This run uses the IHP SG13G2 PDK with a modified .lib file. The gates' delay, capacitance and power values were changed, so the results differ from those of the original IHP SG13G2. The other PDK files (.lef, .gds, wire RC) are unchanged.

--- src/rtl/uart_rx_pkg.sv ---
// ----------------------------------------------------------------------------
// uart_rx_pkg
// Shared definitions for the UART receive controller: receiver state
// encoding, parameter defaults, clamp limits for the latched frame
// configuration, and small bit-level helper functions.
// ----------------------------------------------------------------------------
package uart_rx_pkg;

    // Parameter defaults
    localparam int DATA_W_MAX_DEF = 9;   // widest data word (must stay <= 15)
    localparam int PRESC_W_DEF    = 6;   // width of the clocks-per-bit value

    // Clamp limits applied when the frame configuration is latched
    localparam int LEN_MIN   = 5;        // fewest data bits per frame
    localparam int PRESC_MIN = 8;        // fewest clocks per bit

    typedef enum logic [2:0] {
        ST_IDLE       = 3'd0,
        ST_START      = 3'd1,
        ST_DATA       = 3'd2,
        ST_PARITY     = 3'd3,
        ST_STOP1      = 3'd4,
        ST_STOP2      = 3'd5,
        ST_BREAK_WAIT = 3'd6
    } rx_state_e;

    // Expected parity bit for a zero-extended data word.
    function automatic logic exp_parity(input logic [15:0] data, input logic odd);
        return (^data) ^ odd;
    endfunction

    // 2-of-3 majority vote.
    function automatic logic maj3(input logic a, input logic b, input logic c);
        return (a & b) | (a & c) | (b & c);
    endfunction

endpackage

--- src/rtl/uart_rx_ctrl_if.sv ---
// ----------------------------------------------------------------------------
// uart_rx_ctrl_if
// Bundles the serial input, the frame configuration and the receive results
// of uart_rx_ctrl.
//   master : drives rx_in and the configuration, observes the results
//   slave  : the receiver side (uart_rx_ctrl)
// Signals: rx_in, prescale[PRESC_W], data_len[4], par_en, par_odd, stop2,
//          data_out[DATA_W_MAX], data_valid, par_err, stp_err, brk_det, busy.
// ----------------------------------------------------------------------------
interface uart_rx_ctrl_if
    import uart_rx_pkg::*;
#(
    parameter int DATA_W_MAX = DATA_W_MAX_DEF,
    parameter int PRESC_W    = PRESC_W_DEF
) ();

    logic                  rx_in;
    logic [PRESC_W-1:0]    prescale;
    logic [3:0]            data_len;
    logic                  par_en;
    logic                  par_odd;
    logic                  stop2;
    logic [DATA_W_MAX-1:0] data_out;
    logic                  data_valid;
    logic                  par_err;
    logic                  stp_err;
    logic                  brk_det;
    logic                  busy;

    modport master (
        output rx_in, prescale, data_len, par_en, par_odd, stop2,
        input  data_out, data_valid, par_err, stp_err, brk_det, busy
    );

    modport slave (
        input  rx_in, prescale, data_len, par_en, par_odd, stop2,
        output data_out, data_valid, par_err, stp_err, brk_det, busy
    );

endinterface

--- src/rtl/uart_rx_sampler.sv ---
// ----------------------------------------------------------------------------
// uart_rx_sampler
// Bit-timing engine for the receiver. Runs an edge counter 0..P-1 while the
// receiver is active, captures the line at P/2-1 and P/2, and votes those two
// with the live line at P/2+1.
// Ports:
//   clk, rst_n  : clock, async active-low reset
//   run         : receiver is outside IDLE; counter held at 0 otherwise
//   rx_in       : synchronised serial line
//   presc       : latched clocks per bit (P)
//   bit_end     : current bit ends this cycle (edge count = P-1)
//   maj_valid   : majority result is valid this cycle (edge count = P/2+1)
//   maj_bit     : 2-of-3 majority of the bit samples
// ----------------------------------------------------------------------------
module uart_rx_sampler
    import uart_rx_pkg::*;
#(
    parameter int PRESC_W = PRESC_W_DEF
) (
    input  logic               clk,
    input  logic               rst_n,
    input  logic               run,
    input  logic               rx_in,
    input  logic [PRESC_W-1:0] presc,
    output logic               bit_end,
    output logic               maj_valid,
    output logic               maj_bit
);

    localparam logic [PRESC_W-1:0] ONE_L  = PRESC_W'(1'b1);
    localparam logic [PRESC_W-1:0] ZERO_L = {PRESC_W{1'b0}};

    logic [PRESC_W-1:0] edge_cnt_q, edge_cnt_d;
    logic               s0_q, s0_d;
    logic               s1_q, s1_d;
    logic [PRESC_W-1:0] half_s;
    logic [PRESC_W-1:0] last_s;

    assign half_s = {1'b0, presc[PRESC_W-1:1]};
    assign last_s = presc - ONE_L;

    // Edge counter advance and early-sample capture
    always_comb begin
        edge_cnt_d = edge_cnt_q;
        s0_d       = s0_q;
        s1_d       = s1_q;
        if (!run) begin
            edge_cnt_d = ZERO_L;
        end else if (edge_cnt_q == last_s) begin
            edge_cnt_d = ZERO_L;
        end else begin
            edge_cnt_d = edge_cnt_q + ONE_L;
        end
        if (run && (edge_cnt_q == (half_s - ONE_L))) begin
            s0_d = rx_in;
        end else begin
            s0_d = s0_q;
        end
        if (run && (edge_cnt_q == half_s)) begin
            s1_d = rx_in;
        end else begin
            s1_d = s1_q;
        end
    end

    // Edge counter and sample registers
    always_ff @(posedge clk or negedge rst_n) begin
        if (!rst_n) begin
            edge_cnt_q <= ZERO_L;
            s0_q       <= 1'b0;
            s1_q       <= 1'b0;
        end else begin
            edge_cnt_q <= edge_cnt_d;
            s0_q       <= s0_d;
            s1_q       <= s1_d;
        end
    end

    // The third sample is the live line so the vote lands at P/2+1 itself.
    assign maj_bit   = maj3(s0_q, s1_q, rx_in);
    assign maj_valid = run && (edge_cnt_q == (half_s + ONE_L));
    assign bit_end   = run && (edge_cnt_q == last_s);

endmodule

--- src/rtl/uart_rx_ctrl.sv ---
// ----------------------------------------------------------------------------
// uart_rx_ctrl
// UART frame receiver: start-bit qualification, LSB-first data (5..DATA_W_MAX
// bits), optional even/odd parity, one or two stop bits, break detection.
// Frame configuration is latched at the start-bit edge so mid-frame changes
// are ignored. Results are registered and appear one cycle after the frame
// ends; the frame ends at the vote point of its last stop bit so a new start
// bit right after it is not missed.
// Ports:
//   clk, rst_n : clock, async active-low reset
//   rx_if      : slave side of uart_rx_ctrl_if (line, configuration, results)
// ----------------------------------------------------------------------------
module uart_rx_ctrl
    import uart_rx_pkg::*;
#(
    parameter int DATA_W_MAX = DATA_W_MAX_DEF,
    parameter int PRESC_W    = PRESC_W_DEF
) (
    input  logic          clk,
    input  logic          rst_n,
    uart_rx_ctrl_if.slave rx_if
);

    localparam logic [3:0]            LEN_MIN_L   = 4'(LEN_MIN);
    localparam logic [3:0]            LEN_MAX_L   = 4'(DATA_W_MAX);
    localparam logic [PRESC_W-1:0]    PRESC_MIN_L = PRESC_W'(PRESC_MIN);
    localparam logic [DATA_W_MAX-1:0] DZERO_L     = {DATA_W_MAX{1'b0}};

    rx_state_e             state_q, state_d;
    logic [PRESC_W-1:0]    presc_q, presc_d;
    logic [3:0]            len_q, len_d;
    logic                  par_en_q, par_en_d;
    logic                  par_odd_q, par_odd_d;
    logic                  stop2_q, stop2_d;
    logic [3:0]            bit_cnt_q, bit_cnt_d;
    logic [DATA_W_MAX-1:0] shreg_q, shreg_d;
    logic                  par_bit_q, par_bit_d;
    logic                  par_flag_q, par_flag_d;
    logic                  stp_flag_q, stp_flag_d;
    logic [DATA_W_MAX-1:0] data_out_q, data_out_d;
    logic                  data_valid_q, data_valid_d;
    logic                  par_err_q, par_err_d;
    logic                  stp_err_q, stp_err_d;
    logic                  brk_det_q, brk_det_d;
    logic                  busy_q, busy_d;

    logic                  run_s;
    logic                  bit_end_s;
    logic                  maj_valid_s;
    logic                  maj_bit_s;
    logic [3:0]            len_clamp_s;
    logic [PRESC_W-1:0]    presc_clamp_s;
    logic [DATA_W_MAX-1:0] justified_s;
    logic                  exp_par_s;
    logic                  zero_frame_s;
    logic                  stp_final_s;

    assign run_s = (state_q != ST_IDLE);

    uart_rx_sampler #(
        .PRESC_W (PRESC_W)
    ) u_sampler (
        .clk       (clk),
        .rst_n     (rst_n),
        .run       (run_s),
        .rx_in     (rx_if.rx_in),
        .presc     (presc_q),
        .bit_end   (bit_end_s),
        .maj_valid (maj_valid_s),
        .maj_bit   (maj_bit_s)
    );

    // Clamp the live configuration into the supported range
    always_comb begin
        len_clamp_s   = rx_if.data_len;
        presc_clamp_s = rx_if.prescale;
        if (rx_if.data_len < LEN_MIN_L) begin
            len_clamp_s = LEN_MIN_L;
        end else if (rx_if.data_len > LEN_MAX_L) begin
            len_clamp_s = LEN_MAX_L;
        end else begin
            len_clamp_s = rx_if.data_len;
        end
        if (rx_if.prescale < PRESC_MIN_L) begin
            presc_clamp_s = PRESC_MIN_L;
        end else begin
            presc_clamp_s = rx_if.prescale;
        end
    end

    // Bits enter at the top and move down, so a short word sits in the upper
    // bits and is shifted down by the unused width to right-justify it.
    assign justified_s  = shreg_q >> (LEN_MAX_L - len_q);
    assign exp_par_s    = exp_parity(16'(shreg_q), par_odd_q);
    assign zero_frame_s = (shreg_q == DZERO_L) && !(par_en_q && par_bit_q);
    assign stp_final_s  = stp_flag_q | ~maj_bit_s;

    // Next-state and result logic
    always_comb begin
        state_d      = state_q;
        presc_d      = presc_q;
        len_d        = len_q;
        par_en_d     = par_en_q;
        par_odd_d    = par_odd_q;
        stop2_d      = stop2_q;
        bit_cnt_d    = bit_cnt_q;
        shreg_d      = shreg_q;
        par_bit_d    = par_bit_q;
        par_flag_d   = par_flag_q;
        stp_flag_d   = stp_flag_q;
        data_out_d   = data_out_q;
        data_valid_d = 1'b0;
        par_err_d    = 1'b0;
        stp_err_d    = 1'b0;
        brk_det_d    = 1'b0;
        case (state_q)
            ST_IDLE: begin
                if (!rx_if.rx_in) begin
                    state_d    = ST_START;
                    presc_d    = presc_clamp_s;
                    len_d      = len_clamp_s;
                    par_en_d   = rx_if.par_en;
                    par_odd_d  = rx_if.par_odd;
                    stop2_d    = rx_if.stop2;
                    bit_cnt_d  = 4'd0;
                    shreg_d    = DZERO_L;
                    par_bit_d  = 1'b0;
                    par_flag_d = 1'b0;
                    stp_flag_d = 1'b0;
                end else begin
                    state_d = ST_IDLE;
                end
            end
            ST_START: begin
                // A start bit that votes high was a glitch
                if (maj_valid_s && maj_bit_s) begin
                    state_d = ST_IDLE;
                end else if (bit_end_s) begin
                    state_d = ST_DATA;
                end else begin
                    state_d = ST_START;
                end
            end
            ST_DATA: begin
                if (maj_valid_s) begin
                    shreg_d   = {maj_bit_s, shreg_q[DATA_W_MAX-1:1]};
                    bit_cnt_d = bit_cnt_q + 4'd1;
                end else if (bit_end_s && (bit_cnt_q == len_q)) begin
                    state_d = par_en_q ? ST_PARITY : ST_STOP1;
                end else begin
                    state_d = ST_DATA;
                end
            end
            ST_PARITY: begin
                if (maj_valid_s) begin
                    par_bit_d  = maj_bit_s;
                    par_flag_d = (maj_bit_s != exp_par_s);
                end else if (bit_end_s) begin
                    state_d = ST_STOP1;
                end else begin
                    state_d = ST_PARITY;
                end
            end
            ST_STOP1: begin
                if (maj_valid_s) begin
                    if (!maj_bit_s && zero_frame_s) begin
                        brk_det_d  = 1'b1;
                        data_out_d = justified_s;
                        state_d    = ST_BREAK_WAIT;
                    end else if (stop2_q) begin
                        stp_flag_d = stp_final_s;
                    end else begin
                        data_out_d   = justified_s;
                        state_d      = ST_IDLE;
                        par_err_d    = par_flag_q;
                        stp_err_d    = stp_final_s;
                        data_valid_d = ~(par_flag_q | stp_final_s);
                    end
                end else if (bit_end_s && stop2_q) begin
                    state_d = ST_STOP2;
                end else begin
                    state_d = ST_STOP1;
                end
            end
            ST_STOP2: begin
                if (maj_valid_s) begin
                    data_out_d   = justified_s;
                    state_d      = ST_IDLE;
                    par_err_d    = par_flag_q;
                    stp_err_d    = stp_final_s;
                    data_valid_d = ~(par_flag_q | stp_final_s);
                end else begin
                    state_d = ST_STOP2;
                end
            end
            ST_BREAK_WAIT: begin
                if (rx_if.rx_in) begin
                    state_d = ST_IDLE;
                end else begin
                    state_d = ST_BREAK_WAIT;
                end
            end
            default: begin
                state_d = ST_IDLE;
            end
        endcase
        busy_d = (state_d != ST_IDLE);
    end

    // Frame state, configuration and result registers
    always_ff @(posedge clk or negedge rst_n) begin
        if (!rst_n) begin
            state_q      <= ST_IDLE;
            presc_q      <= PRESC_MIN_L;
            len_q        <= LEN_MIN_L;
            par_en_q     <= 1'b0;
            par_odd_q    <= 1'b0;
            stop2_q      <= 1'b0;
            bit_cnt_q    <= 4'd0;
            shreg_q      <= DZERO_L;
            par_bit_q    <= 1'b0;
            par_flag_q   <= 1'b0;
            stp_flag_q   <= 1'b0;
            data_out_q   <= DZERO_L;
            data_valid_q <= 1'b0;
            par_err_q    <= 1'b0;
            stp_err_q    <= 1'b0;
            brk_det_q    <= 1'b0;
            busy_q       <= 1'b0;
        end else begin
            state_q      <= state_d;
            presc_q      <= presc_d;
            len_q        <= len_d;
            par_en_q     <= par_en_d;
            par_odd_q    <= par_odd_d;
            stop2_q      <= stop2_d;
            bit_cnt_q    <= bit_cnt_d;
            shreg_q      <= shreg_d;
            par_bit_q    <= par_bit_d;
            par_flag_q   <= par_flag_d;
            stp_flag_q   <= stp_flag_d;
            data_out_q   <= data_out_d;
            data_valid_q <= data_valid_d;
            par_err_q    <= par_err_d;
            stp_err_q    <= stp_err_d;
            brk_det_q    <= brk_det_d;
            busy_q       <= busy_d;
        end
    end

    assign rx_if.data_out   = data_out_q;
    assign rx_if.data_valid = data_valid_q;
    assign rx_if.par_err    = par_err_q;
    assign rx_if.stp_err    = stp_err_q;
    assign rx_if.brk_det    = brk_det_q;
    assign rx_if.busy       = busy_q;

endmodule
--- src/flat_wrapper.sv ---
// flat-port wrapper written by rule: the top's interface ports become plain ports
module uart_rx_ctrl_flat import uart_rx_pkg::*;
#(
    parameter int DATA_W_MAX = DATA_W_MAX_DEF,
    parameter int PRESC_W    = PRESC_W_DEF
)
  (clk, rst_n, rx_if_rx_in, rx_if_prescale, rx_if_data_len, rx_if_par_en, rx_if_par_odd, rx_if_stop2, rx_if_data_out, rx_if_data_valid, rx_if_par_err, rx_if_stp_err, rx_if_brk_det, rx_if_busy);
  uart_rx_ctrl_if #(.DATA_W_MAX(DATA_W_MAX), .PRESC_W(PRESC_W)) rx_if_i ();
  input  logic clk;
  input  logic rst_n;
  input wire logic [$bits(rx_if_i.rx_in)-1:0] rx_if_rx_in;
  input wire logic [$bits(rx_if_i.prescale)-1:0] rx_if_prescale;
  input wire logic [$bits(rx_if_i.data_len)-1:0] rx_if_data_len;
  input wire logic [$bits(rx_if_i.par_en)-1:0] rx_if_par_en;
  input wire logic [$bits(rx_if_i.par_odd)-1:0] rx_if_par_odd;
  input wire logic [$bits(rx_if_i.stop2)-1:0] rx_if_stop2;
  output wire logic [$bits(rx_if_i.data_out)-1:0] rx_if_data_out;
  output wire logic [$bits(rx_if_i.data_valid)-1:0] rx_if_data_valid;
  output wire logic [$bits(rx_if_i.par_err)-1:0] rx_if_par_err;
  output wire logic [$bits(rx_if_i.stp_err)-1:0] rx_if_stp_err;
  output wire logic [$bits(rx_if_i.brk_det)-1:0] rx_if_brk_det;
  output wire logic [$bits(rx_if_i.busy)-1:0] rx_if_busy;
  assign rx_if_i.rx_in = rx_if_rx_in;
  assign rx_if_i.prescale = rx_if_prescale;
  assign rx_if_i.data_len = rx_if_data_len;
  assign rx_if_i.par_en = rx_if_par_en;
  assign rx_if_i.par_odd = rx_if_par_odd;
  assign rx_if_i.stop2 = rx_if_stop2;
  assign rx_if_data_out = rx_if_i.data_out;
  assign rx_if_data_valid = rx_if_i.data_valid;
  assign rx_if_par_err = rx_if_i.par_err;
  assign rx_if_stp_err = rx_if_i.stp_err;
  assign rx_if_brk_det = rx_if_i.brk_det;
  assign rx_if_busy = rx_if_i.busy;
  uart_rx_ctrl #(.DATA_W_MAX(DATA_W_MAX), .PRESC_W(PRESC_W)) u_core (.clk(clk), .rst_n(rst_n), .rx_if(rx_if_i));
endmodule
--- config.mk ---
export PLATFORM = ihp-sg13g2
export DESIGN_NAME = uart_rx_ctrl_flat
export DESIGN_NICKNAME = d
export VERILOG_FILES = /design/src/rtl/uart_rx_pkg.sv /design/src/rtl/uart_rx_ctrl_if.sv /design/src/rtl/uart_rx_sampler.sv /design/src/rtl/uart_rx_ctrl.sv /design/src/flat_wrapper.sv
export SDC_FILE = /design/constraint.sdc
export NUM_CORES = 1
export LEC_CHECK = 0
export BUFFER_PORTS_ARGS = -buffer_cell sg13g2_buf_2
export CAP_MARGIN = 20
export CORE_UTILIZATION = 40
export CTS_CLUSTER_SIZE = 4
export DETAILED_ROUTE_END_ITERATION = 10
export GPL_TIMING_DRIVEN = 0
export LIB_FILES = /design/modified/sg13g2_stdcell_typ_1p20V_25C.lib
export SYNTH_ARGS = -nofsm -noshare
export SYNTH_HDL_FRONTEND = slang
export SYNTH_HIERARCHICAL = 1
export SYNTH_SLANG_ARGS = --single-unit
--- constraint.sdc ---
create_clock -name clk -period 4.9 [get_ports clk]
set_input_delay 0 -clock clk [delete_from_list [all_inputs] [get_ports clk]]
set_output_delay 0 -clock clk [all_outputs]
set_load 0.005 [all_outputs]
--- ihp-sg13g2_excerpts/config.mk ---
# Excerpt of ihp-sg13g2/config.mk
# The design's config.mk overrides what is set with ?=.
export DONT_USE_CELLS += \
sg13g2_lgcp_1 \
sg13g2_sighold \
sg13g2_slgcp_1 \
sg13g2_dfrbp_2
export MIN_ROUTING_LAYER    ?= Metal2
export MAX_ROUTING_LAYER    ?= Metal5
--- ihp-sg13g2_excerpts/tech.lef ---
# Excerpt of ihp-sg13g2/lef/sg13g2_tech.lef
LAYER Metal2
  TYPE ROUTING ;
  DIRECTION VERTICAL ;
  PITCH 0.48 ;
  WIDTH 0.20 ;
END Metal2
LAYER Metal3
  TYPE ROUTING ;
  DIRECTION HORIZONTAL ;
  PITCH 0.42 ;
  WIDTH 0.20 ;
END Metal3
LAYER Metal4
  TYPE ROUTING ;
  DIRECTION VERTICAL ;
  PITCH 0.48 ;
  WIDTH 0.20 ;
END Metal4
LAYER Metal5
  TYPE ROUTING ;
  DIRECTION HORIZONTAL ;
  PITCH 0.42 ;
  WIDTH 0.20 ;
END Metal5
# Excerpt of ihp-sg13g2/lef/sg13g2_stdcell.lef
SITE CoreSite
  CLASS CORE ;
  SIZE 0.48 BY 3.78 ;
END CoreSite
--- ihp-sg13g2_excerpts/setRC.tcl ---
# Excerpt of ihp-sg13g2/setRC.tcl
# kohm/um and pF/um, for estimates until the routed wires are extracted.
set_layer_rc -layer Metal2 -resistance 2.53519E-03 -capacitance 1.69121E-04
set_layer_rc -layer Metal3 -resistance 1.54329E-03 -capacitance 1.82832E-04
set_layer_rc -layer Metal4 -resistance 6.31424E-04 -capacitance 1.66454E-04
set_layer_rc -layer Metal5 -resistance 6.84051E-04 -capacitance 8.57431E-05
set_wire_rc -signal -resistance 2.07259E-03 -capacitance 1.73072E-04
set_wire_rc -clock -resistance 2.48603E-03 -capacitance 1.44812E-04
--- ihp-sg13g2_excerpts/modified/cells.lib ---
/* modified .lib (not the original values) */
/* Excerpt of the modified library that the flow read. It holds, for a selection of cell families,
   the type with the most instances after synthesis (run 1). Some cells of the worst setup path
   after synthesis (run 1) are included. Some of that path's arcs have their delay table, with only
   the index points near the path's slews and loads. Where several tables fit an arc's edges, the
   slowest sets its delay; tables that set no delay on this path are left out. Further tables are
   examples, with their first few index points only. Other cells, attributes and tables are omitted.
   */
/* /design/modified/sg13g2_stdcell_typ_1p20V_25C.lib (modified) */
library (sg13g2_stdcell_typ_1p20V_25C) {
  delay_model : table_lookup;
  capacitive_load_unit (1,pf);
  leakage_power_unit : "1pW";
  time_unit : "1ns";
  voltage_unit : "1V";
  input_threshold_pct_fall : 50;
  input_threshold_pct_rise : 50;
  nom_voltage : 1.2;
  output_threshold_pct_fall : 50;
  output_threshold_pct_rise : 50;
  slew_lower_threshold_pct_fall : 20;
  slew_lower_threshold_pct_rise : 20;
  slew_upper_threshold_pct_fall : 80;
  slew_upper_threshold_pct_rise : 80;
  power_lut_template (POWER_7x7ds1) {
    variable_1 : input_transition_time;
    variable_2 : total_output_net_capacitance;
  }
  lu_table_template (TIMING_DELAY_7x7ds1) {
    variable_1 : input_net_transition;
    variable_2 : total_output_net_capacitance;
  }
  power_lut_template (passive_POWER_7x1ds1) {
    variable_1 : input_transition_time;
  }
  cell (sg13g2_a21oi_1) {
    area : 9.072;
    cell_leakage_power : 95.0159;
    pin (Y) {
      direction : "output";
      function : "!((A1*A2)+B1)";
      max_capacitance : 0.3;
    }
    pin (A1) {
      direction : "input";
      capacitance : 0.00229058;
      rise_capacitance : 0.0022693;
      fall_capacitance : 0.00231186;
    }
    pin (A2) {
      direction : "input";
      capacitance : 0.00231761;
      rise_capacitance : 0.00235282;
      fall_capacitance : 0.0022824;
    }
    pin (B1) {
      direction : "input";
      capacitance : 0.0021875;
      rise_capacitance : 0.00224109;
      fall_capacitance : 0.00213392;
    }
  }
  cell (sg13g2_a221oi_1) {
    area : 14.5152;
    pin (Y) {
      direction : "output";
      function : "!((A1*A2)+(B1*B2)+C1)";
      max_capacitance : 0.3;
      timing () {
        related_pin : "C1";
        timing_sense : negative_unate;
        timing_type : combinational;
        when : "(!A1 * !A2 * B1 * !B2)";
        cell_rise (TIMING_DELAY_7x7ds1) {
          index_1 ("0.0186, 0.0966");
          index_2 ("0.001, 0.0234, 0.039");
          values ( \
            "0.0723941, 0.271183, 0.406619", \
            "0.106188, 0.309614, 0.445643" \
          );
        }
      }
    }
    pin (A1) {
      direction : "input";
      capacitance : 0.00225458;
      rise_capacitance : 0.00223535;
      fall_capacitance : 0.00227381;
    }
    pin (A2) {
      direction : "input";
      capacitance : 0.00228188;
      rise_capacitance : 0.00231858;
      fall_capacitance : 0.00224518;
    }
    pin (B1) {
      direction : "input";
      capacitance : 0.00222264;
      rise_capacitance : 0.00221632;
      fall_capacitance : 0.00222897;
    }
    pin (B2) {
      direction : "input";
      capacitance : 0.00229565;
      rise_capacitance : 0.00234479;
      fall_capacitance : 0.00224651;
    }
    pin (C1) {
      direction : "input";
      capacitance : 0.00217048;
      rise_capacitance : 0.00222936;
      fall_capacitance : 0.00211161;
    }
  }
  cell (sg13g2_and2_1) {
    area : 9.072;
    cell_leakage_power : 79.8138;
    pin (X) {
      direction : "output";
      function : "(A*B)";
      max_capacitance : 0.3;
      timing () {
        related_pin : "B";
        timing_sense : positive_unate;
        timing_type : combinational;
        cell_rise (TIMING_DELAY_7x7ds1) {
          index_1 ("0.0186, 0.0966");
          index_2 ("0.001, 0.0234, 0.039");
          values ( \
            "0.0701558, 0.13831, 0.181464", \
            "0.100764, 0.1697, 0.212909" \
          );
        }
      }
    }
    pin (A) {
      direction : "input";
      capacitance : 0.00200862;
      rise_capacitance : 0.00201005;
      fall_capacitance : 0.00200718;
    }
    pin (B) {
      direction : "input";
      capacitance : 0.00200353;
      rise_capacitance : 0.00204571;
      fall_capacitance : 0.00196136;
    }
  }
  cell (sg13g2_buf_1) {
    area : 7.2576;
    cell_leakage_power : 48.5395;
    pin (X) {
      direction : "output";
      function : "A";
      max_capacitance : 0.3;
    }
    pin (A) {
      direction : "input";
      capacitance : 0.00215022;
      rise_capacitance : 0.00217809;
      fall_capacitance : 0.00212235;
    }
  }
  cell (sg13g2_buf_2) {
    area : 9.072;
    pin (X) {
      direction : "output";
      function : "A";
      max_capacitance : 0.6;
      timing () {
        related_pin : "A";
        timing_sense : positive_unate;
        timing_type : combinational;
        cell_rise (TIMING_DELAY_7x7ds1) {
          index_1 ("0.0966, 0.174, 0.3294");
          index_2 ("0.001, 0.0468, 0.078");
          values ( \
            "0.117821, 0.207551, 0.262634", \
            "0.148344, 0.239941, 0.295108", \
            "0.192518, 0.289443, 0.343713" \
          );
        }
      }
    }
    pin (A) {
      direction : "input";
      capacitance : 0.0024883;
      rise_capacitance : 0.00252985;
      fall_capacitance : 0.00244674;
    }
  }
  cell (sg13g2_dfrbpq_1) {
    area : 48.9888;
    cell_leakage_power : 219.522;
    pin (Q) {
      direction : "output";
      function : "IQ";
      max_capacitance : 0.3;
      timing () {
        related_pin : "CLK";
        timing_sense : non_unate;
        timing_type : rising_edge;
        cell_rise (TIMING_DELAY_7x7ds1) {
          index_1 ("0.0186, 0.0966");
          index_2 ("0.001, 0.0234");
          values ( \
            "0.282925, 0.401016", \
            "0.350928, 0.470061" \
          );
        }
      }
    }
    pin (CLK) {
      direction : "input";
      capacitance : 0.00304665;
      rise_capacitance : 0.00326629;
      fall_capacitance : 0.0027904;
      internal_power () {
        rise_power (passive_POWER_7x1ds1) {
          index_1 ("0.0186, 0.0966, 0.174");
          values ( \
            "0.0151341, 0.0146049, 0.0146411" \
          );
        }
      }
    }
    pin (D) {
      direction : "input";
      capacitance : 0.00156158;
      rise_capacitance : 0.00155048;
      fall_capacitance : 0.00157269;
    }
    pin (RESET_B) {
      direction : "input";
      capacitance : 0.00559533;
      rise_capacitance : 0.00560625;
      fall_capacitance : 0.00558622;
    }
    ff (IQ,IQN) {
      clear : "RESET_B'";
      clocked_on : "CLK";
      next_state : "D";
    }
  }
  cell (sg13g2_inv_1) {
    area : 5.4432;
    cell_leakage_power : 26.4613;
    pin (Y) {
      direction : "output";
      function : "!(A)";
      max_capacitance : 0.3;
      timing () {
        related_pin : "A";
        timing_sense : negative_unate;
        timing_type : combinational;
        cell_fall (TIMING_DELAY_7x7ds1) {
          index_1 ("0.0186, 0.0966, 0.174");
          index_2 ("0.001, 0.0234");
          values ( \
            "0.0330071, 0.119766", \
            "0.0658758, 0.195631", \
            "0.0836753, 0.252146" \
          );
        }
      }
    }
    pin (A) {
      direction : "input";
      capacitance : 0.0030395;
      rise_capacitance : 0.00309435;
      fall_capacitance : 0.00298465;
    }
  }
  cell (sg13g2_mux2_1) {
    area : 18.144;
    cell_leakage_power : 100.999;
    pin (X) {
      direction : "output";
      function : "(!S*A0)+(S*A1)";
      max_capacitance : 0.3;
      timing () {
        related_pin : "A0";
        timing_sense : positive_unate;
        timing_type : combinational;
        cell_rise (TIMING_DELAY_7x7ds1) {
          index_1 ("0.0186, 0.0966, 0.174");
          index_2 ("0.001, 0.0234, 0.039");
          values ( \
            "0.0738744, 0.139909, 0.181417", \
            "0.107082, 0.173428, 0.215026", \
            "0.12968, 0.196861, 0.238592" \
          );
        }
      }
      internal_power () {
        related_pin : "S";
        rise_power (POWER_7x7ds1) {
          index_1 ("0.0186, 0.0966");
          index_2 ("0.001, 0.0234");
          values ( \
            "0.0127075, 0.0132403", \
            "0.0125796, 0.0130854" \
          );
        }
      }
    }
    pin (A0) {
      direction : "input";
      capacitance : 0.00236347;
      rise_capacitance : 0.00239956;
      fall_capacitance : 0.00232737;
    }
    pin (A1) {
      direction : "input";
      capacitance : 0.00245192;
      rise_capacitance : 0.00248787;
      fall_capacitance : 0.00241597;
    }
    pin (S) {
      direction : "input";
      capacitance : 0.00429276;
      rise_capacitance : 0.0043321;
      fall_capacitance : 0.00425343;
    }
  }
  cell (sg13g2_nand2_1) {
    area : 7.2576;
    cell_leakage_power : 62.5591;
    pin (Y) {
      direction : "output";
      function : "!(A*B)";
      max_capacitance : 0.3;
    }
    pin (A) {
      direction : "input";
      capacitance : 0.00282821;
      rise_capacitance : 0.00286909;
      fall_capacitance : 0.00278734;
    }
    pin (B) {
      direction : "input";
      capacitance : 0.00291856;
      rise_capacitance : 0.00303411;
      fall_capacitance : 0.002803;
    }
  }
  cell (sg13g2_nand3b_1) {
    area : 12.7008;
    pin (Y) {
      direction : "output";
      function : "!(!A_N*B*C)";
      max_capacitance : 0.3;
      timing () {
        related_pin : "C";
        timing_sense : negative_unate;
        timing_type : combinational;
        cell_fall (TIMING_DELAY_7x7ds1) {
          index_1 ("0.0186, 0.0966");
          index_2 ("0.001, 0.0234, 0.039");
          values ( \
            "0.0819192, 0.266983, 0.393755", \
            "0.115902, 0.308653, 0.436106" \
          );
        }
      }
    }
    pin (A_N) {
      direction : "input";
      capacitance : 0.00217811;
      rise_capacitance : 0.00220747;
      fall_capacitance : 0.00214874;
    }
    pin (B) {
      direction : "input";
      capacitance : 0.00291363;
      rise_capacitance : 0.00301721;
      fall_capacitance : 0.00281003;
    }
    pin (C) {
      direction : "input";
      capacitance : 0.00293004;
      rise_capacitance : 0.00304893;
      fall_capacitance : 0.00281116;
    }
  }
  cell (sg13g2_nor2_1) {
    area : 7.2576;
    cell_leakage_power : 41.4618;
    pin (Y) {
      direction : "output";
      function : "!(A+B)";
      max_capacitance : 0.3;
    }
    pin (A) {
      direction : "input";
      capacitance : 0.00258458;
      rise_capacitance : 0.00256035;
      fall_capacitance : 0.0026088;
    }
    pin (B) {
      direction : "input";
      capacitance : 0.0024812;
      rise_capacitance : 0.00254385;
      fall_capacitance : 0.00241854;
    }
  }
  cell (sg13g2_nor4_2) {
    area : 21.7728;
    pin (Y) {
      direction : "output";
      function : "!(A+B+C+D)";
      max_capacitance : 0.6;
      timing () {
        related_pin : "B";
        timing_sense : negative_unate;
        timing_type : combinational;
        cell_rise (TIMING_DELAY_7x7ds1) {
          index_1 ("0.0186, 0.0966, 0.174");
          index_2 ("0.001, 0.0468, 0.078");
          values ( \
            "0.151091, 0.541317, 0.803327", \
            "0.187116, 0.579229, 0.841763", \
            "0.210563, 0.609382, 0.872471" \
          );
        }
      }
    }
    pin (A) {
      direction : "input";
      capacitance : 0.00489505;
      rise_capacitance : 0.0048385;
      fall_capacitance : 0.00495159;
    }
    pin (B) {
      direction : "input";
      capacitance : 0.00485959;
      rise_capacitance : 0.00484484;
      fall_capacitance : 0.00487432;
    }
    pin (C) {
      direction : "input";
      capacitance : 0.00482125;
      rise_capacitance : 0.00484513;
      fall_capacitance : 0.00479737;
    }
    pin (D) {
      direction : "input";
      capacitance : 0.00470387;
      rise_capacitance : 0.00486088;
      fall_capacitance : 0.00454687;
    }
  }
  cell (sg13g2_o21ai_1) {
    area : 9.072;
    cell_leakage_power : 58.2544;
    pin (Y) {
      direction : "output";
      function : "!((A1+A2)*B1)";
      max_capacitance : 0.3;
      timing () {
        related_pin : "A2";
        timing_sense : negative_unate;
        timing_type : combinational;
        cell_rise (TIMING_DELAY_7x7ds1) {
          index_1 ("0.0186, 0.0966, 0.174, 0.3294");
          index_2 ("0.001, 0.0234");
          values ( \
            "0.0760289, 0.281273", \
            "0.114267, 0.32759", \
            "0.141105, 0.372834", \
            "0.179824, 0.45694" \
          );
        }
      }
    }
    pin (A1) {
      direction : "input";
      capacitance : 0.00289953;
      rise_capacitance : 0.00297919;
      fall_capacitance : 0.00281987;
    }
    pin (A2) {
      direction : "input";
      capacitance : 0.00287292;
      rise_capacitance : 0.00303368;
      fall_capacitance : 0.00271215;
    }
    pin (B1) {
      direction : "input";
      capacitance : 0.00276028;
      rise_capacitance : 0.00283767;
      fall_capacitance : 0.00268289;
    }
  }
  cell (sg13g2_or2_1) {
    area : 9.072;
    cell_leakage_power : 91.916;
    pin (X) {
      direction : "output";
      function : "(A+B)";
      max_capacitance : 0.3;
      timing () {
        related_pin : "A";
        timing_sense : positive_unate;
        timing_type : combinational;
        cell_rise (TIMING_DELAY_7x7ds1) {
          index_1 ("0.0186, 0.0966");
          index_2 ("0.001, 0.0234");
          values ( \
            "0.0913141, 0.198192", \
            "0.151519, 0.259245" \
          );
        }
      }
    }
    pin (A) {
      direction : "input";
      capacitance : 0.00222187;
      rise_capacitance : 0.00221337;
      fall_capacitance : 0.00223037;
    }
    pin (B) {
      direction : "input";
      capacitance : 0.00206741;
      rise_capacitance : 0.00211406;
      fall_capacitance : 0.00202074;
    }
  }
  cell (sg13g2_xnor2_1) {
    area : 14.5152;
    cell_leakage_power : 93.4882;
    pin (Y) {
      direction : "output";
      function : "!(A^B)";
      max_capacitance : 0.3;
      timing () {
        related_pin : "A";
        timing_sense : positive_unate;
        timing_type : combinational;
        when : "B";
        cell_rise (TIMING_DELAY_7x7ds1) {
          index_1 ("0.0966, 0.174, 0.3294");
          index_2 ("0.001, 0.0234");
          values ( \
            "0.120536, 0.200533", \
            "0.145122, 0.226408", \
            "0.180657, 0.264511" \
          );
        }
      }
      internal_power () {
        related_pin : "B";
        rise_power (POWER_7x7ds1) {
          index_1 ("0.0186, 0.0966, 0.174");
          index_2 ("0.001, 0.0234, 0.039");
          values ( \
            "0.0116934, 0.0116448, 0.0113795", \
            "0.0111977, 0.0114294, 0.0113731", \
            "0.0112059, 0.0114499, 0.0113691" \
          );
        }
      }
    }
    pin (A) {
      direction : "input";
      capacitance : 0.00539692;
      rise_capacitance : 0.00542878;
      fall_capacitance : 0.00536506;
    }
    pin (B) {
      direction : "input";
      capacitance : 0.00488478;
      rise_capacitance : 0.00490523;
      fall_capacitance : 0.00486433;
    }
  }
}
The following results are with the modified .lib, not the original.
; Use of the excerpt's cells after synthesis (run 1)
[synth_cell_usage]
columns = cell_type, n, total_area_um2
row1 = dfrbpq_1, 54, 2645.4
row2 = inv_1, 36, 196.0
row3 = o21ai_1, 27, 244.9
row4 = nor2_1, 26, 188.7
row5 = a21oi_1, 21, 190.5
row6 = nand2_1, 21, 152.4
row7 = xnor2_1, 20, 290.3
row8 = mux2_1, 17, 308.4
row9 = buf_1, 15, 108.9
row10 = and2_1, 6, 54.4
row11 = nor4_2, 5, 108.9
row12 = a221oi_1, 4, 58.1
row13 = nand3b_1, 4, 50.8
row14 = or2_1, 4, 36.3
row15 = buf_2, 2, 18.1
row16 = other types (18), 119, 1460.1
row17 = all cells, 381, 6112.2

; Cell delays on the worst setup path before layout (run 1)
; Ideal clock, no wire load.
[synth_path_start]
kind = reg2reg
launch_clock_arrival_ns = 0.0000
[synth_arcs]
columns = cell_type, pins, edge_in_out, in_slew_ns, fanout, load_pF, cell_delay_ns, t_out_ns
row1 = dfrbpq_1, CLK -> Q, rise -> rise, 0.0000, 2, 0.0052, 0.2886, 0.2886
row2 = inv_1, A -> Y, rise -> fall, 0.0599, 1, 0.0080, 0.0846, 0.3732
row3 = buf_8, A -> X, fall -> fall, 0.0635, 10, 0.0331, 0.1208, 0.4940
row4 = nor4_2, B -> Y, fall -> rise, 0.0369, 3, 0.0108, 0.2434, 0.7374
row5 = xnor2_1, A -> Y, rise -> rise, 0.2209, 1, 0.0030, 0.1634, 0.9008
row6 = nand3b_1, C -> Y, rise -> fall, 0.0896, 1, 0.0021, 0.1224, 1.0232
row7 = a221oi_1, C1 -> Y, fall -> rise, 0.0680, 1, 0.0025, 0.1076, 1.1307
row8 = buf_2, A -> X, rise -> rise, 0.1229, 7, 0.0174, 0.1605, 1.2912
row9 = and2_1, B -> X, rise -> rise, 0.0634, 5, 0.0126, 0.1233, 1.4146
row10 = nor2b_1, B_N -> Y, rise -> rise, 0.0648, 2, 0.0059, 0.1710, 1.5856
row11 = nand3_1, B -> Y, rise -> fall, 0.1154, 2, 0.0055, 0.1540, 1.7396
row12 = o21ai_1, A2 -> Y, fall -> rise, 0.1246, 2, 0.0059, 0.1722, 1.9119
row13 = nand4_1, B -> Y, rise -> fall, 0.1409, 1, 0.0016, 0.1530, 2.0649
[synth_capture]
arrival_ns = 2.0649
t_required_ns = 4.6369
slack_ns = 2.5720

The following results are with the modified .lib, not the original.
==> results of run 1 <==
## tightest hold or removal path, cell delays in order
cell	delay, ns
sg13g2_buf_2	0.08
sg13g2_nand3b_1	0.07
sg13g2_a21oi_1	0.08
sg13g2_mux2_1	0.10
## synthesized netlist by cell type (2+ instances only)
master,n
sg13g2_and3_1,3
sg13g2_a221oi_1,4
sg13g2_nor4_2,5
sg13g2_a21oi_2,3
sg13g2_nand2_1,21
sg13g2_xor2_1,12
sg13g2_nand3b_1,4
sg13g2_nand3_1,16
sg13g2_a21o_1,3
sg13g2_xnor2_1,20
sg13g2_nor2_2,2
sg13g2_o21ai_1,27
sg13g2_nand4_1,9
sg13g2_a22oi_1,14
sg13g2_or2_1,4
sg13g2_inv_1,36
sg13g2_nor2_1,26
sg13g2_a21oi_1,21
sg13g2_buf_4,2
sg13g2_nor2b_1,10
sg13g2_nand2b_1,12
sg13g2_nor3_1,18
sg13g2_buf_1,15
sg13g2_mux4_1,4
sg13g2_nor4_1,5
sg13g2_mux2_1,17
sg13g2_dfrbpq_1,54
sg13g2_and2_1,6
sg13g2_buf_8,3
sg13g2_buf_2,2
## cells by family (layout without fill, tap and decap cells)
logic type	after synthesis	after routing	synth area share, %
and+or+nand+nor	142	142	21.7
AOI/OAI and AO/OA	72	72	11.9
buffers and inverters	59	141	7.66
DFF	54	54	43.3
xor gates and xnor gates	32	32	7.60
muxes	22	22	7.87
## cell usage in the layout (no fill, tap or decap), types with 2 or more instances in the layout
| cell type | synthesis | layout |
|---|---|---|
| sg13g2_xor2_1 | 12 | 12 |
| sg13g2_and2_1 | 6 | 6 |
| sg13g2_a21oi_1 | 21 | 21 |
| sg13g2_a21o_1 | 3 | 3 |
| sg13g2_or2_1 | 4 | 4 |
| sg13g2_nor2_1 | 26 | 26 |
| sg13g2_nand3b_1 | 4 | 4 |
| sg13g2_nand4_1 | 9 | 9 |
| sg13g2_a22oi_1 | 14 | 14 |
| sg13g2_nand3_1 | 16 | 16 |
| sg13g2_dfrbpq_1 | 54 | 54 |
| sg13g2_nor2b_1 | 10 | 10 |
| sg13g2_nor3_1 | 18 | 18 |
| sg13g2_xnor2_1 | 20 | 20 |
| sg13g2_buf_1 | 15 | 43 |
| sg13g2_and3_1 | 3 | 3 |
| sg13g2_buf_4 | 2 | 11 |
| sg13g2_nor2_2 | 2 | 2 |
| sg13g2_nor4_1 | 5 | 5 |
| sg13g2_nand2_1 | 21 | 21 |
| sg13g2_inv_1 | 36 | 38 |
| sg13g2_nor4_2 | 5 | 5 |
| sg13g2_mux2_1 | 17 | 17 |
| sg13g2_mux4_1 | 4 | 4 |
| sg13g2_buf_8 | 3 | 3 |
| sg13g2_a221oi_1 | 4 | 4 |
| sg13g2_nand2b_1 | 12 | 12 |
| sg13g2_o21ai_1 | 27 | 27 |
| sg13g2_buf_2 | 2 | 31 |
| sg13g2_dlygate4sd3_1 | 0 | 14 |
| sg13g2_a21oi_2 | 3 | 3 |
## worst min path at each step
stage,start,endpoint,slack (ns),depth (start not counted)
6_report,rx_if_data_len[1],u_core/len_q[0],0.08,4
5_1_grt,rx_if_data_len[1],u_core/len_q[0],0.08,5
4_1_cts,rx_if_data_len[1],u_core/len_q[0],0.07,4
3_5_place_dp,rx_if_par_odd,u_core/par_odd_q,0.24,2
3_3_place_gp,rx_if_prescale[1],u_core/presc_q[1],0.25,3
2_1_floorplan,rx_if_par_en,u_core/par_en_q,0.15,2
## what timing repair did
item | 4_1_cts | 5_1_grt
hold endpoints to repair | 15 | 0
hold buffers | 14 | 0
endpoints found under the setup margin | 0 | 0
## per-stage QoR
step	hold slack [ns]	area, um2
2_1_floorplan	0.151	6110
3_3_place_gp	0.246	6380
3_5_place_dp	0.240	6580
4_1_cts	0.0695	6950
5_1_grt	0.0773	6950
6_report	0.0846	6950
## layer usage
layer / vias to the layer above / part of all wire [%]
Metal1: 1518 / -
Metal2: 1326 / 51
Metal3: 63 / 45
Metal4: 2 / 3.7
Metal5: - / 0.0087
## state kept, by name, summed over array words and instances (netlist names), 3 cells and up
register	count
u_core/bit_cnt_q	4
u_core/len_q	4
u_core/presc_q	6
u_core/rx_if.data_out	9
u_core/shreg_q	9
u_core/state_q	3
u_core/u_sampler/edge_cnt_q	6
## where the power goes
group          switching (W)  internal, W  total, W
clock network      0.0000987    0.0000899  0.000189
registers          0.0000607      0.00101   0.00107
logic               0.000279     0.000391  0.000670
## cell type report
class | count | share of cell area (%)
timing repair buffer | 71 | 10.0
clock buffer | 9 | 1.88
inverter | 36 | 2.82
clock inverter | 2 | 0.157
multi-input combinational | 268 | 43.2
buffer | 23 | 3.92
sequential | 54 | 38.1
==> reports/qor.csv, run 1 <==
stage,metric,value,unit
clock_network,Resized Gates After CTS,0,
clock_network,number of setup buffers added after CTS,0,
setup_path,endpoint of the most critical setup path,u_core/shreg_q[8],
synth,warning count from the yosys run,5,
clock_network,clock-pin slew of the registers on the worst-case setup and hold paths,0.07,ns
synth,largest area contributor in the synthesized netlist,sg13g2_dfrbpq_1,
global_routing,wire length of the first global-routing pass,19.3,mm
sta,Worst Slack Setup Final,1.64,ns
setup_path,category of the worst setup path launch point,flop,
setup_path,number of cells on the critical path,15,
setup_path,Reg2Reg Capture Point,u_core/shreg_q[8],
synth,synth unique cells,33,
setup_path,dominant cell type by count on the critical path,sg13g2_buf_1,
cells_and_area,Multi-input gate area,3000,um2
synth,Syn Nets,397,
placement,HPWL after detailed placement,8.65,mm
sta,number of slew-limit violations in the final report,0,
route,DR iter-0 viols,251,
placement,total of buffers placed on input and output ports,29,
clock_network,total CTS buffers,9,
route,Detail Route Metal3 WL,5.19,mm
synth,Post-Synthesis Mean Instance Area,16.0,um2
setup_path,largest fanout of any net on the critical path,8,
die,initial core utilization,41.0,%
die,top-level I/O count,30,
placement,cell count after placement,438,
setup_path,CP endpoint kind,flop,
run_status,result of the run,"complete, no violations",
global_routing,GR Util Metal2,16.6,%
sta,Clock Skews,0.00998,ns
setup_path,number of cells traversed by the worst register-to-register path,15,
clock_network,Bufs on Longest Clock Path,2,
synth,synthesized netlist cell count,381,
setup_path,worst reg2reg path startpoint,u_core/presc_q[2],
setup_path,crit path max-delay cell type,sg13g2_dfrbpq_1,
sta,Tightest Pin Transition,0.626,ns
clock_network,clock root cell,sg13g2_buf_4,
die,total die area,25200,um2
synth,leading post-synthesis cells by cell area,"sg13g2_dfrbpq_1, sg13g2_mux2_1, sg13g2_xnor2_1",
global_routing,largest net degree at the start of global routing,9,
setup_path,data arrival time of the critical path,3.34,ns
pwr,areal power density over the cells,277,nW/um2
sta,upper clock frequency limit,0.307,GHz
route,Pre-Repair DR Iteration Count,4,
route,DR WL Metal4,429,um
route,total via count after detailed routing,2909,
cells_and_area,final cell utilization of the core,46.6,%
global_routing,total overflow reported by the global router,0,
sta,shortest period the worst path allows,3.26,ns
pwr,worst vdd rail ir drop,2.42,mV
cells_and_area,post-synthesis to final-layout area growth,13.7,%
global_routing,global routing usage summed across all routing layers,6.44,%
hold_path,Hold Crit Class,in2reg,
setup_path,register-to-register setup slack,1.64,ns
die,Die Ht,159,um
placement,pre-CTS WS,1.75,ns
setup_path,startpoint of the worst setup timing path,u_core/presc_q[2],
setup_path,WP data required,4.99,ns
run,# Max-Cap Violations,0,
sta,final number of hold-violating endpoints,0,
global_routing,Metal3 Use GR,9.97,%
setup_path,number of buffers and inverters on the critical path,8,
cells_and_area,post-route insts no fill,463,
sta,RSZ-0062 raised after global routing,false,
synth,"Primary FF master, synth",sg13g2_dfrbpq_1,
sta,pins over their fanout limit,0,
cells_and_area,Total Nets Final,479,
die,width of the chip,159,um
synth,Mapped Area,6110,um2
cells_and_area,proportion of layout cells with a drive suffix above 1,12.3,%
route,routed length per placed instance,24.8,um
global_routing,Metal4 Resource Use GR,0,%
route,total DRC errors in the routed layout,0,
route,via count normalized by instance count,6.28,
die,area of the core region,14900,um2
route,Post-Route WL,11.5,mm
route,count of antenna-violating nets left after detailed routing,0,
die,placement row count,32,
cells_and_area,Register Area,2650,um2
cells_and_area,number of fill cells,925,
setup_path,highest cell delay on the worst timing path,0.37,ns
route,length of routed wiring on Metal2,5.86,mm
setup_path,"CP delay by family, top",buffers and inverters,
global_routing,highest-utilization routing layer at the global route stage,Metal2,
synth,portion of synthesized cell area occupied by the leading cell type,43.3,%
cells_and_area,count of inserted antenna diode cells,0,
global_routing,number of global-route vias before repair,3053,
sta,final critical-path share of the clock period,66.5,%
sta,number of failing setup endpoints in the final timing report,0,
clock_network,clock tree sinks,54,
setup_path,Setup Crit Path Kind,reg2reg,
synth,sequential-to-total area share from yosys stat,43.3,%
pwr,leakage power total,288,nW
clock_network,H-tree lvl count,3,
sta,TNS Setup,0,ns
pwr,final total power,0.00193,W
clock_network,latest clock arrival within the worst-skew pair,0.31,ns
sta,relative slew slack,75.0,%
global_routing,number of antenna violations at the first check in global routing,0,
clock_network,clock tree from TritonCTS,done,
placement,final RePlAce weighted congestion,0.506,
setup_path,cells traversed along the worst timing path,buf_4 -> buf_1 -> nand2_1 -> or2_1 -> o21ai_1 -> a21oi_1 -> nor3_1 -> buf_1 -> buf_1 -> and3_1 -> buf_1 -> buf_1 -> buf_1 -> a22oi_1 -> inv_1,
die,number of tapcells,0,
synth,flip-flop and latch count after synthesis,54,
No activity file was read; power rests on OpenSTA's default activity.
==> inputs of run 2 (changes only) <==
- ABC_AREA: unset -> 1
- clock period: 4.9 -> 2.7 ns (I/O delays scaled with it)
The following results are with the modified .lib, not the original.
==> run 2 against run 1 <==
- routed wire length decreased by 6.2%
- via count grew 2.2%
- critical path depth down 1
- combinational power up 63%
- design area shrank 1.1%
- sequential power up 83%
- clock power rose by 80%
- cell count rose by 7.8%
- power grew 76%
- hold slack got worse by 0.056 ns
- global-route usage shrank 0.20 points
- largest power group unchanged
==> reports/qor.csv, run 2 <==
stage,metric,value,unit,change
die,Die Ht,155,um,-2.0%
global_routing,Metal3 Use GR,10.3,%,+0.36 points
sta,relative slew slack,82.5,%,+7.5 points
synth,simple-gate share of the synthesized area,26.1,%,+4.4 points
clock_network,H-tree lvl count,3,,unchanged
synth,flip-flop and latch count after synthesis,54,,unchanged
cells_and_area,count of inserted antenna diode cells,0,,unchanged
setup_path,worst reg2reg path startpoint,u_core/presc_q[1],,
global_routing,GR Util Metal2,15.1,%,-1.5 points
cells_and_area,Total Nets Final,515,,+7.5%
sta,pins over their fanout limit,0,,unchanged
synth,synth cell count leaders,"sg13g2_dfrbpq_1, sg13g2_nand2_1, sg13g2_nor2_1, sg13g2_inv_1, sg13g2_o21ai_1",,
synth,synthesized netlist cell count,402,,+5.5%
die,top-level I/O count,30,,unchanged
setup_path,dominant cell type by count on the critical path,sg13g2_buf_1,,
hold_path,Hold Crit Class,in2reg,,
clock_network,clock-pin slew of the registers on the worst-case setup and hold paths,0.07,ns,about the same
cells_and_area,most common library cell in the layout ignoring fill and taps,sg13g2_nand2_1,,
global_routing,number of antenna violations at the first check in global routing,0,,unchanged
synth,Syn Nets,418,,+5.3%
global_routing,wire length of the first global-routing pass,17.5,mm,-9.4%
clock_network,clock root cell,sg13g2_buf_4,,
setup_path,category of the worst setup path launch point,flop,,
synth,dominant combinational cell family by area after synthesis,simple AND/OR/NAND/NOR gates,,
die,initial core utilization,41.3,%,+0.30 points
clock_network,clock tree from TritonCTS,done,,
die,total die area,24200,um2,-4.0%
sta,number of slew-limit violations in the final report,0,,unchanged
setup_path,startpoint of the worst setup timing path,u_core/presc_q[1],,
setup_path,largest fanout of any net on the critical path,8,,unchanged
pwr,areal power density over the cells,493,nW/um2,+78%
setup_path,WP data required,2.80,ns,-2.19 ns
clock_network,clock tree sinks,54,,unchanged
sta,RSZ-0062 raised after global routing,true,,
sta,number of failing setup endpoints in the final timing report,0,,unchanged
route,DR iter-0 viols,168,,-33%
global_routing,largest net degree at the start of global routing,9,,unchanged
synth,leading post-synthesis cells by cell area,"sg13g2_dfrbpq_1, sg13g2_o21ai_1, sg13g2_nand2_1",,
cells_and_area,post-synthesis to final-layout area growth,18.4,%,
synth,portion of netlist area occupied by mux cells,2.19,%,-5.7 points
global_routing,global routing usage summed across all routing layers,6.24,%,-0.20 points
route,Pre-Repair DR Iteration Count,4,,unchanged
clock_network,total CTS buffers,9,,unchanged
synth,warning count from the yosys run,5,,unchanged
placement,final RePlAce weighted congestion,0.520,,+2.7%
setup_path,CP endpoint kind,flop,,
placement,HPWL after detailed placement,7.96,mm,-8.0%
global_routing,total overflow reported by the global router,0,,unchanged
die,number of tapcells,0,,unchanged
run,# Max-Cap Violations,0,,unchanged
sta,final critical-path share of the clock period,96.7,%,+30 points
route,via count normalized by instance count,5.96,,-5.2%
placement,pre-CTS WS,-0.714,ns,-2.47 ns
route,routed length per placed instance,21.6,um,-13%
sta,Tightest Pin Transition,0.438,ns,-0.189 ns
sta,upper clock frequency limit,0.383,GHz,+25%
sta,shortest period the worst path allows,2.61,ns,-0.647 ns
cells_and_area,most frequent cells in the layout,"sg13g2_nand2_1, sg13g2_nor2_1, sg13g2_buf_1, sg13g2_dfrbpq_1, sg13g2_inv_1",,
global_routing,highest-utilization routing layer at the global route stage,Metal2,,
setup_path,Setup Crit Path Kind,reg2reg,,
setup_path,number of buffers and inverters on the critical path,7,,-1
global_routing,number of global-route vias before repair,2952,,-3.3%
setup_path,data arrival time of the critical path,2.72,ns,-0.62 ns
die,width of the chip,155,um,-2.0%
sta,final number of hold-violating endpoints,0,,unchanged
die,area of the core region,14100,um2,-5.8%
clock_network,latest clock arrival within the worst-skew pair,0.31,ns,about the same
clock_network,Bufs on Longest Clock Path,2,,unchanged
synth,"Primary FF master, synth",sg13g2_dfrbpq_1,,
cells_and_area,proportion of layout cells with a drive suffix above 1,16.6,%,+4.3 points
placement,total of buffers placed on input and output ports,29,,unchanged
run_status,result of the run,"complete, no violations",,
setup_path,cells traversed along the worst timing path,xnor2_1 -> xor2_1 -> nand3_1 -> nor4_2 -> buf_2 -> buf_8 -> nand3_1 -> nor2_2 -> buf_1 -> buf_1 -> buf_1 -> buf_1 -> buf_1 -> o21ai_1,,
setup_path,highest cell delay on the worst timing path,0.42,ns,+0.05 ns
route,total via count after detailed routing,2972,,+2.2%
sta,TNS Setup,0,ns,unchanged
sta,Worst Slack Setup Final,0.0878,ns,-1.55 ns
synth,XOR/XNOR Fraction of Synth Area,7.76,%,+0.16 points
pwr,leakage power total,264,nW,-8.3%
synth,Post-Synthesis Mean Instance Area,14.4,um2,-10%
route,count of antenna-violating nets left after detailed routing,0,,unchanged
synth,portion of synthesized cell area occupied by the leading cell type,45.6,%,+2.3 points
synth,most common cell in the netlist,sg13g2_dfrbpq_1,,
route,total DRC errors in the routed layout,0,,unchanged
synth,compound-gate portion of the synthesized area,12.4,%,+0.52 points
hold_path,beginning of the worst hold path,rx_if_prescale[4],,
setup_path,crit path max-delay cell type,sg13g2_dfrbpq_2,,
global_routing,Metal4 Resource Use GR,0.0946,%,+0.095 points
synth,sequential-to-total area share from yosys stat,45.6,%,+2.3 points
sta,Clock Skews,0.00714,ns,-0.00284 ns
route,Post-Route WL,10.8,mm,-6.2%
setup_path,"CP delay by family, top",simple AND/OR/NAND/NOR gates,,
die,placement row count,31,,-3.1%
synth,synth unique cells,30,,-9.1%
pwr,worst vdd rail ir drop,20.4,mV,+750%
synth,largest area contributor in the synthesized netlist,sg13g2_dfrbpq_1,,
synth,Mapped Area,5800,um2,-5.1%
-- run 2: tightest hold or removal path, stage by stage --
cell and delay [ns]:
sg13g2_buf_2 0.07, sg13g2_inv_1 0.10, sg13g2_o21ai_1 0.11
-- run 2: what timing repair did --
item                                    in CTS  in global routing
gates resized for setup                     15                 20
hold endpoints to repair                    14                  0
cloned                                       0                  0
pin swaps                                    4                 15
hold buffers                                14                  0
endpoints found under the setup margin      32                 26
setup buffers                               10                 17
-- run 2: path summary, 6_finish.rpt --
check / cells past startpoint / slack [ns] / endpoint
max: 14 / 0.09 / u_core/rx_if.data_out[7]
min: 3 / 0.03 / u_core/presc_q[4]
max reg2reg: 14 / 0.09 / u_core/rx_if.data_out[7]
min reg2reg: 1 / 0.49 / u_core/rx_if.data_valid
max in group asynchronous: 3 / 2.04 / u_core/bit_cnt_q[1]
min in group asynchronous: 3 / 0.43 / u_core/state_q[0]
-- run 2: layout make-up --
type	count	area, um2
flip-flops and latches	54	2670
repair buffers	86	853
inverters	51	316
clock buffers	9	131
clock inverters	2	10.9
multi-input cells	292	2850
plain buffers	5	45.4
fillers	841	7190
-- run 2: where the power goes --
part	switching, W	internal, W	total (W)
Clock	0.000178	0.000163	0.000341
Combinational	0.000522	0.000564	0.00109
Sequential	0.000115	0.00184	0.00196
-- run 2: kinds of logic (layout without fill, tap and decap cells) --
group                  Yosys count  in the layout
flip-flops                      54             54
AO/OA/AOI/OAI                   78             78
XOR/XNOR                        31             31
AND/OR/NAND/NOR                176            176
buffers and inverters           56            153
multiplexers                     7              7
-- run 2: stage by stage --
step	area, um2	utilization [%]	power [W]	hold slack (ns)	instances
2_1_floorplan	5800	-	0.00269	0.159	402
3_3_place_gp	6070	43.1	0.00289	0.243	431
3_5_place_dp	6180	44.0	0.00293	0.242	447
4_1_cts	6680	47.5	0.00331	0.0135	482
5_1_grt	6870	48.9	0.00356	0.0127	499
6_report	6870	48.9	0.00339	0.0288	499
-- run 2: layer usage --
metal | vias up | wire, um
Metal3 | 54 | 4920
Metal5 | - | 0
Metal1 | 1560 | -
Metal2 | 1358 | 5630
Metal4 | 0 | 220
